$ cat src/rtl/cpu_pkg.sv
// Shared write-back arbitration types and defaults.
// Holds the arbiter FSM encoding and FIFO entry layout.
package cpu_pkg;

  localparam logic [0:0] ALU_PRI = 1'b0;
  localparam logic [0:0] MAC_PRI = 1'b1;

  localparam int DEF_FIFO_DEPTH   = 4;
  localparam int DEF_STARVE_LIMIT = 3;

  typedef struct packed {
    logic [3:0]  rd;
    logic [31:0] wd;
  } wb_ent_t;

endpackage

$ cat src/rtl/wb_arbiter_if.sv
// Write-back port bundle: ALU and MAC result sources plus
// the register-file write port driven by the arbiter.
interface wb_arbiter_if;

  logic        alu_valid;
  logic [3:0]  alu_rd;
  logic [31:0] alu_wd;
  logic        alu_stall;

  logic        mac_valid;
  logic        mac_ready;
  logic [3:0]  mac_rd;
  logic [31:0] mac_wd;

  logic        we;
  logic [3:0]  rd;
  logic [31:0] wd;
  logic [3:0]  fifo_count;
  logic        busy;

  modport slave (
    input  alu_valid, alu_rd, alu_wd,
    input  mac_valid, mac_rd, mac_wd,
    output alu_stall, mac_ready,
    output we, rd, wd, fifo_count, busy
  );

  modport master (
    output alu_valid, alu_rd, alu_wd,
    output mac_valid, mac_rd, mac_wd,
    input  alu_stall, mac_ready,
    input  we, rd, wd, fifo_count, busy
  );

endinterface

$ cat src/rtl/wb_fifo.sv
// Buffer for multi-cycle MAC/load results awaiting write-back.
// Caller never pushes when full nor pops when empty.
module wb_fifo
  import cpu_pkg::*;
#(
  parameter int DEPTH = DEF_FIFO_DEPTH
) (
  input  logic       clk,
  input  logic       rst,
  input  logic       push_i,
  input  wb_ent_t    push_data_i,
  input  logic       pop_i,
  output wb_ent_t    head_o,
  output logic [3:0] count_o
);

  localparam int AW = (DEPTH > 1) ? $clog2(DEPTH) : 1;

  wb_ent_t       mem_q [DEPTH];
  logic [AW-1:0] wp_q, wp_d;
  logic [AW-1:0] rp_q, rp_d;
  logic [3:0]    cnt_q, cnt_d;

  always_ff @(posedge clk) begin
    if (push_i) mem_q[wp_q] <= push_data_i;
  end

  // Power-of-two depth lets the pointers wrap naturally.
  always_comb begin
    wp_d  = push_i ? wp_q + AW'(1) : wp_q;
    rp_d  = pop_i  ? rp_q + AW'(1) : rp_q;
    cnt_d = cnt_q;
    unique case ({push_i, pop_i})
      2'b10:   cnt_d = cnt_q + 4'd1;
      2'b01:   cnt_d = cnt_q - 4'd1;
      default: cnt_d = cnt_q;
    endcase
  end

  always_ff @(posedge clk or posedge rst) begin
    if (rst) begin
      wp_q  <= '0;
      rp_q  <= '0;
      cnt_q <= '0;
    end else begin
      wp_q  <= wp_d;
      rp_q  <= rp_d;
      cnt_q <= cnt_d;
    end
  end

  assign head_o  = mem_q[rp_q];
  assign count_o = cnt_q;

endmodule

$ cat src/rtl/wb_arbiter.sv
// Register-file write-back arbiter: ALU results win by default,
// buffered MAC results get a slot after a run of ALU grants.
module wb_arbiter
  import cpu_pkg::*;
#(
  parameter int MAC_FIFO_DEPTH = DEF_FIFO_DEPTH,
  parameter int STARVE_LIMIT   = DEF_STARVE_LIMIT
) (
  input logic          clk,
  input logic          rst,
  wb_arbiter_if.slave  bus
);

  localparam int CW = $clog2(STARVE_LIMIT + 1);
  localparam logic [CW-1:0] LIMIT = CW'(STARVE_LIMIT);
  localparam logic [3:0]    FULL  = 4'(MAC_FIFO_DEPTH);

  logic [0:0]    state_q, state_d;
  logic [CW-1:0] starve_q, starve_d;
  logic          we_q, we_d;
  logic [3:0]    rd_q, rd_d;
  logic [31:0]   wd_q, wd_d;

  logic       nonempty;
  logic       ready;
  logic       push;
  logic       pop;
  logic       grant_alu;
  logic       mac_turn;
  logic [3:0] count;
  wb_ent_t    head;
  wb_ent_t    push_data;

  assign push_data = {bus.mac_rd, bus.mac_wd};
  assign nonempty  = (count != 4'd0);
  assign ready     = !rst && (count < FULL);
  assign push      = bus.mac_valid && ready;
  assign mac_turn  = (state_q == MAC_PRI) && nonempty;

  wb_fifo #(
    .DEPTH (MAC_FIFO_DEPTH)
  ) u_fifo (
    .clk         (clk),
    .rst         (rst),
    .push_i      (push),
    .push_data_i (push_data),
    .pop_i       (pop),
    .head_o      (head),
    .count_o     (count)
  );

  always_comb begin
    state_d   = ALU_PRI;
    starve_d  = '0;
    grant_alu = 1'b0;
    pop       = 1'b0;
    unique case (1'b1)
      mac_turn: pop = 1'b1;
      !mac_turn && bus.alu_valid: begin
        grant_alu = 1'b1;
        if (nonempty) begin
          starve_d = starve_q + CW'(1);
          if (starve_d >= LIMIT) state_d = MAC_PRI;
        end
      end
      !mac_turn && !bus.alu_valid && nonempty: pop = 1'b1;
      default: ;
    endcase
  end

  always_comb begin
    we_d = grant_alu || pop;
    rd_d = rd_q;
    wd_d = wd_q;
    if (grant_alu) begin
      rd_d = bus.alu_rd;
      wd_d = bus.alu_wd;
    end else if (pop) begin
      rd_d = head.rd;
      wd_d = head.wd;
    end
  end

  always_ff @(posedge clk or posedge rst) begin
    if (rst) begin
      state_q  <= ALU_PRI;
      starve_q <= '0;
      we_q     <= 1'b0;
      rd_q     <= '0;
      wd_q     <= '0;
    end else begin
      state_q  <= state_d;
      starve_q <= starve_d;
      we_q     <= we_d;
      rd_q     <= rd_d;
      wd_q     <= wd_d;
    end
  end

  assign bus.alu_stall  = rst || (bus.alu_valid && !grant_alu);
  assign bus.mac_ready  = ready;
  assign bus.we         = we_q;
  assign bus.rd         = rd_q;
  assign bus.wd         = wd_q;
  assign bus.fifo_count = count;
  assign bus.busy       = nonempty || we_q;

endmodule

$ cat src/flat_wrapper.sv
// flat-port wrapper written by rule: the top's interface ports become plain ports
module wb_arbiter_flat import cpu_pkg::*;
#(
  parameter int MAC_FIFO_DEPTH = DEF_FIFO_DEPTH,
  parameter int STARVE_LIMIT   = DEF_STARVE_LIMIT
)
  (clk, rst, bus_alu_valid, bus_alu_rd, bus_alu_wd, bus_mac_valid, bus_mac_rd, bus_mac_wd, bus_alu_stall, bus_mac_ready, bus_we, bus_rd, bus_wd, bus_fifo_count, bus_busy);
  wb_arbiter_if bus_i ();
  input logic clk;
  input logic rst;
  input wire logic [$bits(bus_i.alu_valid)-1:0] bus_alu_valid;
  input wire logic [$bits(bus_i.alu_rd)-1:0] bus_alu_rd;
  input wire logic [$bits(bus_i.alu_wd)-1:0] bus_alu_wd;
  input wire logic [$bits(bus_i.mac_valid)-1:0] bus_mac_valid;
  input wire logic [$bits(bus_i.mac_rd)-1:0] bus_mac_rd;
  input wire logic [$bits(bus_i.mac_wd)-1:0] bus_mac_wd;
  output wire logic [$bits(bus_i.alu_stall)-1:0] bus_alu_stall;
  output wire logic [$bits(bus_i.mac_ready)-1:0] bus_mac_ready;
  output wire logic [$bits(bus_i.we)-1:0] bus_we;
  output wire logic [$bits(bus_i.rd)-1:0] bus_rd;
  output wire logic [$bits(bus_i.wd)-1:0] bus_wd;
  output wire logic [$bits(bus_i.fifo_count)-1:0] bus_fifo_count;
  output wire logic [$bits(bus_i.busy)-1:0] bus_busy;
  assign bus_i.alu_valid = bus_alu_valid;
  assign bus_i.alu_rd = bus_alu_rd;
  assign bus_i.alu_wd = bus_alu_wd;
  assign bus_i.mac_valid = bus_mac_valid;
  assign bus_i.mac_rd = bus_mac_rd;
  assign bus_i.mac_wd = bus_mac_wd;
  assign bus_alu_stall = bus_i.alu_stall;
  assign bus_mac_ready = bus_i.mac_ready;
  assign bus_we = bus_i.we;
  assign bus_rd = bus_i.rd;
  assign bus_wd = bus_i.wd;
  assign bus_fifo_count = bus_i.fifo_count;
  assign bus_busy = bus_i.busy;
  wb_arbiter #(.MAC_FIFO_DEPTH(MAC_FIFO_DEPTH), .STARVE_LIMIT(STARVE_LIMIT)) u_core (.clk(clk), .rst(rst), .bus(bus_i));
endmodule
$ cat config.mk
export PLATFORM = ihp-sg13g2
export DESIGN_NAME = wb_arbiter_flat
export DESIGN_NICKNAME = d
export VERILOG_FILES = /design/src/rtl/cpu_pkg.sv /design/src/rtl/wb_arbiter_if.sv /design/src/rtl/wb_fifo.sv /design/src/rtl/wb_arbiter.sv /design/src/flat_wrapper.sv
export SDC_FILE = /design/constraint.sdc
export NUM_CORES = 1
export LEC_CHECK = 0
export BUFFER_PORTS_ARGS = -buffer_cell sg13g2_buf_2
export CAP_MARGIN = 20
export CORE_UTILIZATION = 52
export CTS_CLUSTER_DIAMETER = 200
export CTS_CLUSTER_SIZE = 5
export DETAILED_ROUTE_END_ITERATION = 7
export HOLD_SLACK_MARGIN = 0.12
export PLACE_DENSITY = 0.78
export SYNTH_ARGS = -nofsm -noshare
export SYNTH_HDL_FRONTEND = slang
export SYNTH_SLANG_ARGS = --single-unit
$ cat constraint.sdc
create_clock -name clk -period 1.28 [get_ports clk]
set_input_delay 0.192 -clock clk [delete_from_list [all_inputs] [get_ports clk]]
set_output_delay 0.192 -clock clk [all_outputs]
set_load 0.01 [all_outputs]
# [After elaboration in Yosys (flattened, before gate mapping)]
# Memory sizes are Yosys's and may differ from the RTL's.
# Cells that the tools add are included.
# W data, S select, Z words.
[classes] add_sub_neg=5 magnitude_cmp=2 n_eq_ne=2 n_mux=14 n_reduce_logical=18
[op_table] operator="$mux W32" n=2
[op_table] operator="$mux W4" n=2
[op_table] operator="$pmux W4 S2" n=1
[op_table] operator="$logic_and A1 B1 Y1" n=7
[op_table] operator="$mux W1" n=7
[op_table] operator="$add A2 B1 Y2 const B" n=3
[op_table] operator="$add A4 B1 Y4 const B" n=1
[op_table] operator="$logic_not A1 Y1" n=4
[op_table] operator="$lt A4 B3 Y1 const B" n=1
[op_table] operator="$mux W2" n=2
[op_table] operator="$reduce_bool A2 Y1" n=2
[op_table] operator="$reduce_bool A4 Y1" n=1
[op_table] operator="$sub A4 B1 Y4 const B" n=1
[op_table] operator="$logic_or A1 B1 Y1" n=3
[op_table] operator="$eq A2 B1 Y1 const B" n=1
[op_table] operator="$eq A2 B2 Y1 const B" n=1
[op_table] operator="$ge A2 B2 Y1 const B" n=1
[op_table] operator="$reduce_or A2 Y1" n=1
[totals] ff_bits=48 mem_bits_rw=144 input_bits=76 out_inout_bits=44 wordCells=50 memories=1
[mem_list] name="u_core.u_fifo.mem_q" words=4 width=36 read_ports=1 rd_ports_with_merged_regs=0 wr=1 line_no="wb_fifo.sv:19" source="wb_ent_t mem_q [DEPTH];"

# [Depth between registers and ports, before layout]
# Gate-level depths: netlist (run 1).
[depth] depth_word=9 mapped_depth=8 mapped_depth_nobuf=4

# [Hierarchy]
# A second synthesis (run 1) with hierarchy kept.
[hier_totals] hier_cells=687 hier_area_um2=17144.2
[by_module_without_submodules] module="wb_fifo" n_inst=1 cells_each=391 area_each_um2=12590.1 seq_area_each_um2=7446.3
[by_module_without_submodules] module="wb_arbiter" n_inst=1 cells_each=296 area_each_um2=4554.1 seq_area_each_um2=1959.6

# [Worst setup path after synthesis (run 1)]
# OpenSTA, ideal clock, no wires.
[synth_timing] path_kind="input-to-output" from="input rst" to="output bus_alu_stall" arrival_time_ns=1.106 required_ns=1.088 setup_slack_ns=-0.018 stages=2 path_buffers=0 path_cell_list="inv_1 o21ai_1"
[synth_via] elab_chain_cells=1
[synth_lines] item="start, declared" line_no="flat_wrapper.sv:10" source="input logic rst;"
[synth_lines] item="$logic_or A1 B1 Y1" line_no="wb_arbiter.sv:100" source="assign bus.alu_stall = rst || (bus.alu_valid && !grant_alu);"
[synth_lines] item="end, declared" line_no="flat_wrapper.sv:17" source="output wire logic [$bits(bus_i.alu_stall)-1:0] bus_alu_stall;"
# No other way between the ends.

# [Worst setup path in the final report (run 1)]
[layout_timing] from="register u_core.u_fifo.cnt_q[2] (netlist: u_core.u_fifo.count_o[2])" to="output bus_alu_stall"
[layout_via] elab_chain_cells=8
[layout_lines] item="start, declared" line_no="wb_fifo.sv:22" source="logic [3:0] cnt_q, cnt_d;"
[layout_lines] item="start signal, assigned" line_no="wb_fifo.sv:48" source="cnt_q <= cnt_d;"
[layout_lines] item="$reduce_bool A4 Y1" line_no="wb_arbiter.sv:35" source="assign nonempty = (count != 4'd0);"
[layout_lines] item="$logic_and A1 B1 Y1" line_no="wb_arbiter.sv:38" source="assign mac_turn = (state_q == MAC_PRI) && nonempty;"
[layout_lines] item="$logic_not A1 Y1" line_no="wb_arbiter.sv:59" source="!mac_turn && bus.alu_valid: begin"
[layout_lines] item="$logic_and A1 B1 Y1" line_no="wb_arbiter.sv:59"
[layout_lines] item="$mux W1" line_no="wb_arbiter.sv:57" source="unique case (1'b1)"
[layout_lines] item="$logic_not A1 Y1" line_no="wb_arbiter.sv:100"
[layout_lines] item="$logic_and A1 B1 Y1" line_no="wb_arbiter.sv:100"
[layout_lines] item="$logic_or A1 B1 Y1" line_no="wb_arbiter.sv:100"
# No other way between the ends.

==> impl_metrics.toml, run 1 <==
[status]
status = "complete, but fails checks"
violations = "max-fanout violations, negative setup slack"

[timing]
drv_fanout = 1
period_minus_slack_ps = 1330
tightestPinTransition_ps = 267
finalCritPeriodShare = 1.04
max_freq_mhz = 750
finalSetupViolCount = 16
clock_skew_ps = 10.5
setup-tns-final_ps = -244
hold_viol = 0
maxSlewHeadroom = 0.894
rsz0062_at_grt = "yes"
fin_ws_ps = -53.9
report.final.slew_viol_count = 0

[die]
row_count = 45
die_y_um = 209
start_util = 0.533
taps = 0
die_area_mm2 = 0.0435
ios = 120
die_w_um = 209
core_region_area_mm2 = 0.0294

[setup_path]
cp_max_fo = 5
path_depth = 5
worstPathArrival_ps = 1140
worstPathRequired_ps = 1090
crit_buf_inv = 2
r2r-end = "u_core.u_fifo.mem_q[1][34]"
cp_common_cell = "buf_2"
r2r_cells = 10
worstSetupEndpointType = "output port"
setup.worst_path.end = "bus_alu_stall"
startpoint_type = "flip-flop"
regToRegSetupSlack_ps = -30
critPathMaxStageDelay_ps = 210
startpoint = "u_core.u_fifo.count_o[2]"
crit_chain = "nor4_2 > buf_2 > or2_1 > o21ai_1 > buf_2"
crit_path_top_delay_cell = "dfrbpq_2"
cp_top_family = "simple AND/OR/NAND/NOR gates"
r2r_start = "u_core.u_fifo.count_o[2]"
critical_path_class = "reg2out"

[synthesis]
avgSynthCellArea_um2 = 27.6
synthFlopType = "dfrbpq_1"
yosysUniqueCellTypes = 33
ys_ff_latch = 192
synth_warnings = 1
netlist_area_mm2 = 0.0157
synth_area_leaders = "dfrbpq_1, mux2_1, mux4_1"
netlist_instances = 568
yosys.area.top_type = "dfrbpq_1"
synth_top_area_share = 0.601
yosysSeqAreaShare = 0.601

[clock_network]
cts_tree = "built"
clock_sinks = 192
clockBufferDepth = 3
clk_latency_ps = 380
cts_root_buf = "buf_8"
numCtsBuffers = 49
clk_pin_slew_ps = 30
h-tree-depth = 5

[cells_and_area]
final_area_mm2 = 0.0212
fin_nets = 1103
drive_above_1_share = 0.240
diodes = 0
final_util = 0.721
final_common_cell = "dfrbpq_1"
layout_common_cells = "dfrbpq_1, tiehi, mux2_1"
n_fill_cell = 1120
area_growth_pct = 35.4

[detailed_routing]
vias = 5802
routedWlPerCell_um = 30.2
dr.pass1.iters = 4
drt_iter0_drc = 311
drc = 0
drt-vias-per-instance = 5.66
ant_nets = 0
wirelength_um = 30900

[power]
switchingPower_mw = 5.33
vdd_drop_max_mv = 11.5
power.leakage_nw = 724
seqPwrFrac = 0.528
p_int_mw = 19.6
swShare = 0.214
clockPowerShare = 0.221
powerDensity_mw_per_mm2 = 1180
pwr-share-comb = 0.251

[global_routing]
grt_start_max_net_pins = 17
grt_overflow_total = 0
grt_pass1_wl_um = 45700
grt_pass1_vias = 6337
grt_use_total = 0.0923
antenna_found_initial = 0

[min_path]
hp-class = "in2reg"

[placement]
dpl.hpwl_um = 21400
gp_congestion = 0.524
dp_slack_ps = -14.4
dpl_cell_area_mm2 = 0.0178
numPortBuffers = 119

[job]
cap_violations = 0
[metrics by stage]
stage               instances  hold WS (ps)  power, mW
CTS                       998           131       24.6
detailed placement        865           280       18.9
global placement          865           262       18.6
finish                   1025           194       24.9
global route             1025           192       25.9
floorplan                 711           252       17.2
[how the worst min path moves through the flow]
stage | start | endpoint | cells after the start | slack [ps]
after floorplan | u_core.starve_q[0] | u_core.starve_q[0] | 1 | 250
after CTS | rst | u_core.u_fifo.wp_q[0] | 4 | 130
after detailed placement | u_core.starve_q[0] | u_core.starve_q[0] | 1 | 280
after global routing | bus_alu_valid | u_core.bus.rd[3] | 5 | 190
final | bus_alu_valid | u_core.bus.rd[3] | 5 | 190
after global placement | u_core.starve_q[0] | u_core.starve_q[0] | 1 | 260
[layout make-up]
cell class | instances | area, um2 | area share
Sequential cell | 192 | 9410 | 0.444
Multi-Input combinational cell | 293 | 5220 | 0.246
Clock buffer | 49 | 1500 | 0.0710
Tie cell | 144 | 1050 | 0.0493
Inverter | 42 | 232 | 0.0110
Timing Repair Buffer | 305 | 3780 | 0.178
[power by group through the flow]
stage                     sequential (mW)  combinational, mW  clock, mW
final                                13.2               6.25       5.52
after global placement               13.1               5.50          0
after floorplan                      12.9               4.29          0
after global routing                 13.4               6.69       5.81
after CTS                            13.2               5.92       5.55
after detailed placement             13.2               5.65          0
[metal layers]
layer	GRT usage	wire length, um	up-vias
Metal5	0	8	-
Metal4	0.00112	767	2
Metal3	0.139	12700	95
Metal2	0.239	17400	2672
Metal1	-	-	3033
[worst register-to-register path, stage by stage, from the launching register on]
cell and delay [ps]:
dfrbpq_2 210, buf_8 90, buf_1 70, nor2_2 80, and2_2 130, nand3b_1 130, buf_8 130, buf_8 80
buf_16 80, buf_1 70, mux2_1 120
[state kept, by name, indices dropped and copies added, names as in the netlist]
signal                 count
u_core.bus.rd              4
u_core.bus.wd             32
u_core.bus.we              1
u_core.starve_q            2
u_core.state_q             1
u_core.u_fifo.count_o      4
u_core.u_fifo.mem_q      144
u_core.u_fifo.rp_q         2
u_core.u_fifo.wp_q         2
[kinds of logic (layout without fill, tap and decap cells)]
kind of cell / count (synthesis) / after routing / synth area share
buf+inv: 82 / 396 / 0.0675
flops: 192 / 192 / 0.601
mux: 181 / 181 / 0.256
other cells: 1 / 144 / 0.000464
xor+xnor: 9 / 9 / 0.00835
compound gates: 77 / 77 / 0.0487
simple gates: 26 / 26 / 0.0179
[synthesized netlist by cell type, types with 2 or more instances]
library cell / count
dfrbpq_1: 192
mux2_1: 141
inv_1: 41
o21ai_1: 37
a22oi_1: 36
mux4_1: 36
buf_8: 18
buf_2: 8
xnor2_1: 8
buf_16: 5
buf_4: 5
a21oi_1: 4
buf_1: 4
mux2_2: 4
nand2_1: 3
nand2b_1: 3
nor2_1: 3
nor3_1: 3
nor2_2: 2
nor4_2: 2
[timing repair]
| action | 4_1_cts | 5_1_grt |
|---|---|---|
| endpoints found under the hold margin | 184 | 0 |
| cloned | 0 | 0 |
| pin swaps | 2 | 6 |
| hold buffers | 74 | 0 |
| setup buffers | 10 | 30 |
| gates resized for setup | 7 | 37 |
| endpoints found under the setup margin | 12 | 120 |
Note: power is estimated with default switching activity, not from simulation.
==> run 2: changes to the inputs <==
--- a/config.mk
+++ b/config.mk
@@ -7,12 +7,15 @@
 export LEC_CHECK = 0
 export BUFFER_PORTS_ARGS = -buffer_cell sg13g2_buf_2
 export CAP_MARGIN = 20
-export CORE_UTILIZATION = 52
+export CELL_PAD_IN_SITES_DETAIL_PLACEMENT = 1
+export CELL_PAD_IN_SITES_GLOBAL_PLACEMENT = 2
+export CORE_UTILIZATION = 39
 export CTS_CLUSTER_DIAMETER = 200
 export CTS_CLUSTER_SIZE = 5
 export DETAILED_ROUTE_END_ITERATION = 7
 export HOLD_SLACK_MARGIN = 0.12
-export PLACE_DENSITY = 0.78
+export PLACE_DENSITY_LB_ADDON = 0.1
 export SYNTH_ARGS = -nofsm -noshare
 export SYNTH_HDL_FRONTEND = slang
+export SYNTH_HIERARCHICAL = 1
 export SYNTH_SLANG_ARGS = --single-unit
==> impl_metrics.toml, run 2 <==
[die]
core_region_area_mm2 = 0.0435
start_util = 0.394
row_count = 55
die_area_mm2 = 0.0599
die_y_um = 245
taps = 0
die_w_um = 245
ios = 120

[setup_path]
crit_chain = "buf_8 > nor4_2 > buf_4 > nor2_2 > buf_8 > a21o_1 > buf_2"
crit_path_top_delay_cell = "dfrbpq_2"
critical_path_class = "reg2out"
crit_buf_inv = 4
cp_top_family = "buffers and inverters"
worstSetupEndpointType = "output port"
r2r_cells = 10
regToRegSetupSlack_ps = -110
cp_max_fo = 2
critPathMaxStageDelay_ps = 190
r2r_start = "u_core/u_fifo/count_o[3]"
r2r-end = "u_core/u_fifo/mem_q[1][10]"
cp_common_cell = "buf_8"
startpoint_type = "flip-flop"
startpoint = "u_core/u_fifo/count_o[3]"
worstPathArrival_ps = 1260
worstPathRequired_ps = 1090

[synthesis]
synth_common_cells = "dfrbpq_1, mux2_1, inv_1"
yosys.area.top_type = "dfrbpq_1"
yosysSeqAreaShare = 0.549
synth_comb_area_leader = "multiplexers"
netlist_area_mm2 = 0.0171
synth_warnings = 5
synth_top_area_share = 0.549
yosys.area_share.simple = 0.0345
synthMuxAreaShare = 0.272
synth_area_leaders = "dfrbpq_1, mux2_1, mux4_1"
netlist_instances = 687
avgSynthCellArea_um2 = 25.0
synthFlopType = "dfrbpq_1"
synth_xor_area_frac = 0.00762
yosysUniqueCellTypes = 32
yosysMostFrequentCell = "dfrbpq_1"
synth_compound_area_frac = 0.0529
ys_ff_latch = 192

[placement]
dp.cells = 1008
dpl.hpwl_um = 27800
numPortBuffers = 119
gp_congestion = 0.542

[timing]
drv_fanout = 1
tightestPinTransition_ps = 280
report.final.slew_viol_count = 0
maxSlewHeadroom = 0.888
rsz0062_at_grt = "yes"
max_freq_mhz = 687
clock_skew_ps = 4.79
fin_ws_ps = -177
hold_viol = 0
period_minus_slack_ps = 1460
finalSetupViolCount = 175
finalCritPeriodShare = 1.14

[cells_and_area]
diodes = 0
final_cell_count_no_fill = 1154
area_growth_pct = 35.2
fin_nets = 1232
largest-register = "u_core/u_fifo/mem_q"
layout_common_cells = "dfrbpq_1, mux2_1, tiehi"
n_fill_cell = 2578
multi_input_area_mm2 = 0.00631
final_common_cell = "dfrbpq_1"
largest_reg_flops = 144
final_util = 0.533
drive_above_1_share = 0.217
seqCellArea_mm2 = 0.00941

[min_path]
hp-class = "in2reg"
min_from = "bus_mac_valid"
holdPathEnd = "u_core/u_fifo/wp_q[0]"
hold_depth = 4

[detailed_routing]
vias = 6491
dr.pass1.iters = 4
drt_iter0_drc = 313
ant_nets = 0
drt-vias-per-instance = 5.62
drc = 0
wirelength_um = 36900
routedWlPerCell_um = 32.0

[clock_network]
h-tree-depth = 5
clk_pin_slew_ps = 30
clockBufferDepth = 3
clock_sinks = 192
cts_root_buf = "buf_8"
clk_latency_ps = 380
cts_tree = "built"
numCtsBuffers = 49

[global_routing]
grt_pass1_vias = 7489
grt_overflow_total = 0
grt_pass1_wl_um = 55800
grt_start_max_net_pins = 17
grt_use_total = 0.0823
antenna_found_initial = 0

[power]
vdd_drop_max_mv = 16.6
power.leakage_nw = 1380
powerDensity_mw_per_mm2 = 1130

[status]
status = "complete, but fails checks"
violations = "max-fanout violations, negative setup slack"

[job]
cap_violations = 0
==> run 2: cell count changes after synthesis, moves of 3 or more <==
| cell | previous run | this run |
|---|---|---|
| mux2_2 | 4 | 0 |
| a221oi_1 | 0 | 36 |
| buf_1 | 4 | 15 |
| buf_8 | 18 | 8 |
| nand2b_1 | 3 | 38 |
| a22oi_1 | 36 | 1 |
| a21o_1 | 0 | 3 |
| o21ai_1 | 37 | 0 |
| inv_1 | 41 | 77 |
| a21oi_1 | 4 | 37 |
| mux2_1 | 141 | 181 |
| buf_16 | 5 | 12 |
==> run 2: area by class of cell <==
class,count,area share
Timing Repair Buffer,326,0.194
Inverter,78,0.0184
Sequential cell,192,0.406
Clock buffer,49,0.0649
Tie cell,144,0.0451
Multi-Input combinational cell,365,0.272
==> run 2: worst register-to-register path, stage delays in order, from the launching register on <==
cell and delay (ps):
dfrbpq_2 190, buf_1 70, buf_2 80, nor3_2 100, and2_2 160, buf_1 90
nand2_2 60, nor2_2 110, buf_8 140, buf_2 110, mux2_1 160
==> run 2: report_power, final <==
part           total (mW)  switching, mW  internal, mW
clock                5.58           1.87          3.71
sequential           13.0           1.05          12.0
combinational        7.49           2.91          4.58
==> run 2: logic make-up (layout without fill, tap and decap cells) <==
group / after synthesis / in the layout
buffers and inverters: 129 / 453
flip-flops: 192 / 192
multiplexers: 217 / 217
other: 1 / 144
AND/OR/NAND/NOR: 62 / 62
XOR/XNOR: 9 / 9
AO/OA/AOI/OAI: 77 / 77
==> run 2: worst max-delay path by stage <==
stage,endpoint,slack (ps),cells past startpoint
floorplan,u_core/u_fifo/count_o[3],20,7
global placement,u_core/u_fifo/mem_q[3][25],-30,8
detailed placement,u_core/u_fifo/mem_q[3][27],-70,8
CTS,bus_alu_stall,-210,7
global route,bus_alu_stall,-270,7
finish,bus_alu_stall,-180,7
==> run 2: metal layers <==
metal   wire length, um  vias up  GRT usage
Metal1                -     3437          -
Metal2            20200     3017      0.202
Metal3            16400       37      0.133
Metal4              354        0          0
Metal5                0        -          0
==> run 2: metrics by stage <==
step / instance area [um2] / hold slack (ps) / setup TNS (ps) / setup slack (ps) / power, mW
after detailed placement: 19500 / 279 / -1880 / -68.8 / 20.1
after floorplan: 18200 / 259 / 0 / 23.3 / 17.9
after CTS: 22300 / 141 / -3180 / -207 / 26.0
final: 23200 / 163 / -7910 / -177 / 26.1
after global placement: 19500 / 267 / -591 / -32.2 / 19.9
after global routing: 23200 / 150 / -25920 / -272 / 27.3
==> run 2: timing repair <==
| action | 4_1_cts | 5_1_grt |
|---|---|---|
| hold buffers | 72 | 0 |
| endpoints found under the hold margin | 180 | 0 |
| setup endpoints to repair | 16 | 165 |
| gates resized for setup | 13 | 52 |
| pin swaps | 5 | 4 |
| gates cloned | 0 | 0 |
| setup buffers | 11 | 16 |
==> run 3: changes to the inputs <==
--- a/config.mk
+++ b/config.mk
@@ -5,15 +5,14 @@
 export SDC_FILE = /design/constraint.sdc
 export NUM_CORES = 1
 export LEC_CHECK = 0
+export ABC_AREA = 1
 export BUFFER_PORTS_ARGS = -buffer_cell sg13g2_buf_2
-export CAP_MARGIN = 20
 export CELL_PAD_IN_SITES_DETAIL_PLACEMENT = 1
 export CELL_PAD_IN_SITES_GLOBAL_PLACEMENT = 2
-export CORE_UTILIZATION = 39
+export CORE_UTILIZATION = 35
 export CTS_CLUSTER_DIAMETER = 200
 export CTS_CLUSTER_SIZE = 5
 export DETAILED_ROUTE_END_ITERATION = 7
-export HOLD_SLACK_MARGIN = 0.12
 export PLACE_DENSITY_LB_ADDON = 0.1
 export SYNTH_ARGS = -nofsm -noshare
 export SYNTH_HDL_FRONTEND = slang
==> impl_metrics.toml, run 3 <==
[status]
status = "complete, but fails checks"
violations = "max-fanout violations"

[timing]
drv_fanout = 1
max_freq_mhz = 810
tightestPinTransition_ps = 245
fin_ws_ps = 46.1
period_minus_slack_ps = 1230
finalSetupViolCount = 0
hold_viol = 0
rsz0062_at_grt = "yes"
clock_skew_ps = 6.63
maxSlewHeadroom = 0.902
report.final.slew_viol_count = 0
finalCritPeriodShare = 0.964

[setup_path]
cp_max_fo = 7
startpoint_type = "flip-flop"
worstPathRequired_ps = 1520
critical_path_class = "reg2reg"
worstSetupEndpointType = "flip-flop"
crit_path_top_delay_cell = "dfrbpq_1"
crit_chain = "nor3_1 > and2_2 > inv_4 > nor2_2 > nand2_2 > buf_8 > buf_1 > o21ai_1"
critPathMaxStageDelay_ps = 190
worstPathArrival_ps = 1470

[power]
powerDensity_mw_per_mm2 = 1130
p_total_mw = 23.9
power.leakage_nw = 1550
vdd_drop_max_mv = 39.4

[placement]
numPortBuffers = 119
dp.cells = 1321
dpl_cell_area_mm2 = 0.0192
dp_slack_ps = -175
dpl.hpwl_um = 28400
gp_congestion = 0.491

[min_path]
hp-class = "in2reg"

[clock_network]
clock_sinks = 192
h-tree-depth = 5
clk_pin_slew_ps = 30
clk_latency_ps = 370
numCtsBuffers = 49
cts_tree = "built"
clockBufferDepth = 3
cts_root_buf = "buf_8"

[synthesis]
synthFlopType = "dfrbpq_1"
netlist_instances = 985
synth_warnings = 5
synth_common_cells = "nand2_1, dfrbpq_1, o21ai_1"
yosysMostFrequentCell = "nand2_1"
ys_ff_latch = 192
yosysSeqAreaShare = 0.573
synth_area_leaders = "dfrbpq_1, nand2_1, o21ai_1"
yosysUniqueCellTypes = 27
synth_top_area_share = 0.573
yosys.area.top_type = "dfrbpq_1"
avgSynthCellArea_um2 = 16.7
netlist_area_mm2 = 0.0164

[cells_and_area]
largest_reg_flops = 144
area_growth_pct = 29.0
drive_above_1_share = 0.197
multi_input_area_mm2 = 0.00569
seqCellArea_mm2 = 0.00941
n_fill_cell = 3148
final_area_mm2 = 0.0212
layout_common_cells = "nand2_1, dfrbpq_1, buf_2"
largest-register = "u_core/u_fifo/mem_q"
final_common_cell = "nand2_1"
final_cell_count_no_fill = 1399
fin_nets = 1477
diodes = 0

[detailed_routing]
wl_metal3_um = 17400
ant_nets = 0
wl_metal2_um = 19100
drt-vias-per-instance = 5.36
drt_iter0_drc = 219
routedWlPerCell_um = 26.2
route.metal4.wl_um = 140
wirelength_um = 36600
dr.pass1.iters = 4
vias = 7501
drc = 0

[die]
die_y_um = 252
ios = 120
row_count = 56
taps = 0
die_w_um = 252
start_util = 0.359
die_area_mm2 = 0.0633
core_region_area_mm2 = 0.0457

[global_routing]
grt_overflow_total = 0
antenna_found_initial = 0
grt_pass1_wl_um = 57500
grt_start_max_net_pins = 17
grt_pass1_vias = 8466
grt_use_total = 0.0784

[job]
cap_violations = 0
run 3: cell types whose count changed after synthesis, sizes merged, moves of 7 or more:
cell,change
mux4,-36
nor2b,+11
mux2,-181
a21oi,+39
inv,-27
buf,+19
nand2b,-36
nand2,+296
o21ai,+146
nor2,+7
a22oi,+35
nand3,+72
a221oi,-36
run 3: repair_timing:
item / 4_1_cts / 5_1_grt
endpoints found under the setup margin: 39 / 125
resized for setup: 7 / 5
pin swaps: 1 / 5
setup buffers: 4 / 3
hold buffers: 22 / 1
hold endpoints to repair: 22 / 1
run 3: worst paths after layout:
kind,from,to,slack [ps],cells after the start
max,u_core/u_fifo/count_o[2],u_core/u_fifo/mem_q[0][0],50,8
min,bus_alu_wd[6],u_core/bus.wd[6],30,3
max reg2reg,u_core/u_fifo/count_o[2],u_core/u_fifo/mem_q[0][0],50,8
min reg2reg,u_core/starve_q[0],u_core/starve_q[0],280,1
max in group asynchronous,rst,u_core/bus.wd[24],680,4
min in group asynchronous,rst,u_core/bus.rd[1],220,2
run 3: logic make-up (layout without fill, tap and decap cells):
kind of cell	after synthesis	in the layout	synth area share
AND/OR/NAND/NOR	405	405	0.193
AO/OA/AOI/OAI	258	258	0.147
flip-flops	192	192	0.573
buffers and inverters	121	392	0.0799
XOR/XNOR	8	8	0.00707
other	1	144	0.000442
run 3: per-stage QoR:
stage / hold slack (ps) / utilization / TNS [ps]
floorplan: 252 / - / 0
global placement: 261 / 0.420 / -1650
detailed placement: 271 / 0.420 / -5450
CTS: 2.73 / 0.462 / -22.3
global route: 1.31 / 0.463 / -1610
finish: 28.9 / 0.463 / 0
run 3: where the power goes:
group	switching, mW	internal (mW)
sequential	0.906	11.8
combinational	3.12	2.52
clock	1.89	3.71
total	5.91	18.0
run 3: critical path, delay by kind of cell (launching register included):
kind            cells  cell delay [ps]
compound gates      1              100
simple gates        4              540
buf+inv             3              270
flops               1              190
run 3: layer usage:
metal,track usage,vias up,part of all wire
Metal1,-,4135,-
Metal2,0.181,3351,0.52
Metal3,0.136,15,0.48
Metal4,0,0,0.0038
Metal5,0,-,0
run 3: cell type report:
class,instances,share of cell area
Inverter,51,0.0140
Timing Repair Buffer,292,0.153
Multi-Input combinational cell,671,0.269
Sequential cell,192,0.444
Tie cell,144,0.0493
Clock buffer,49,0.0710
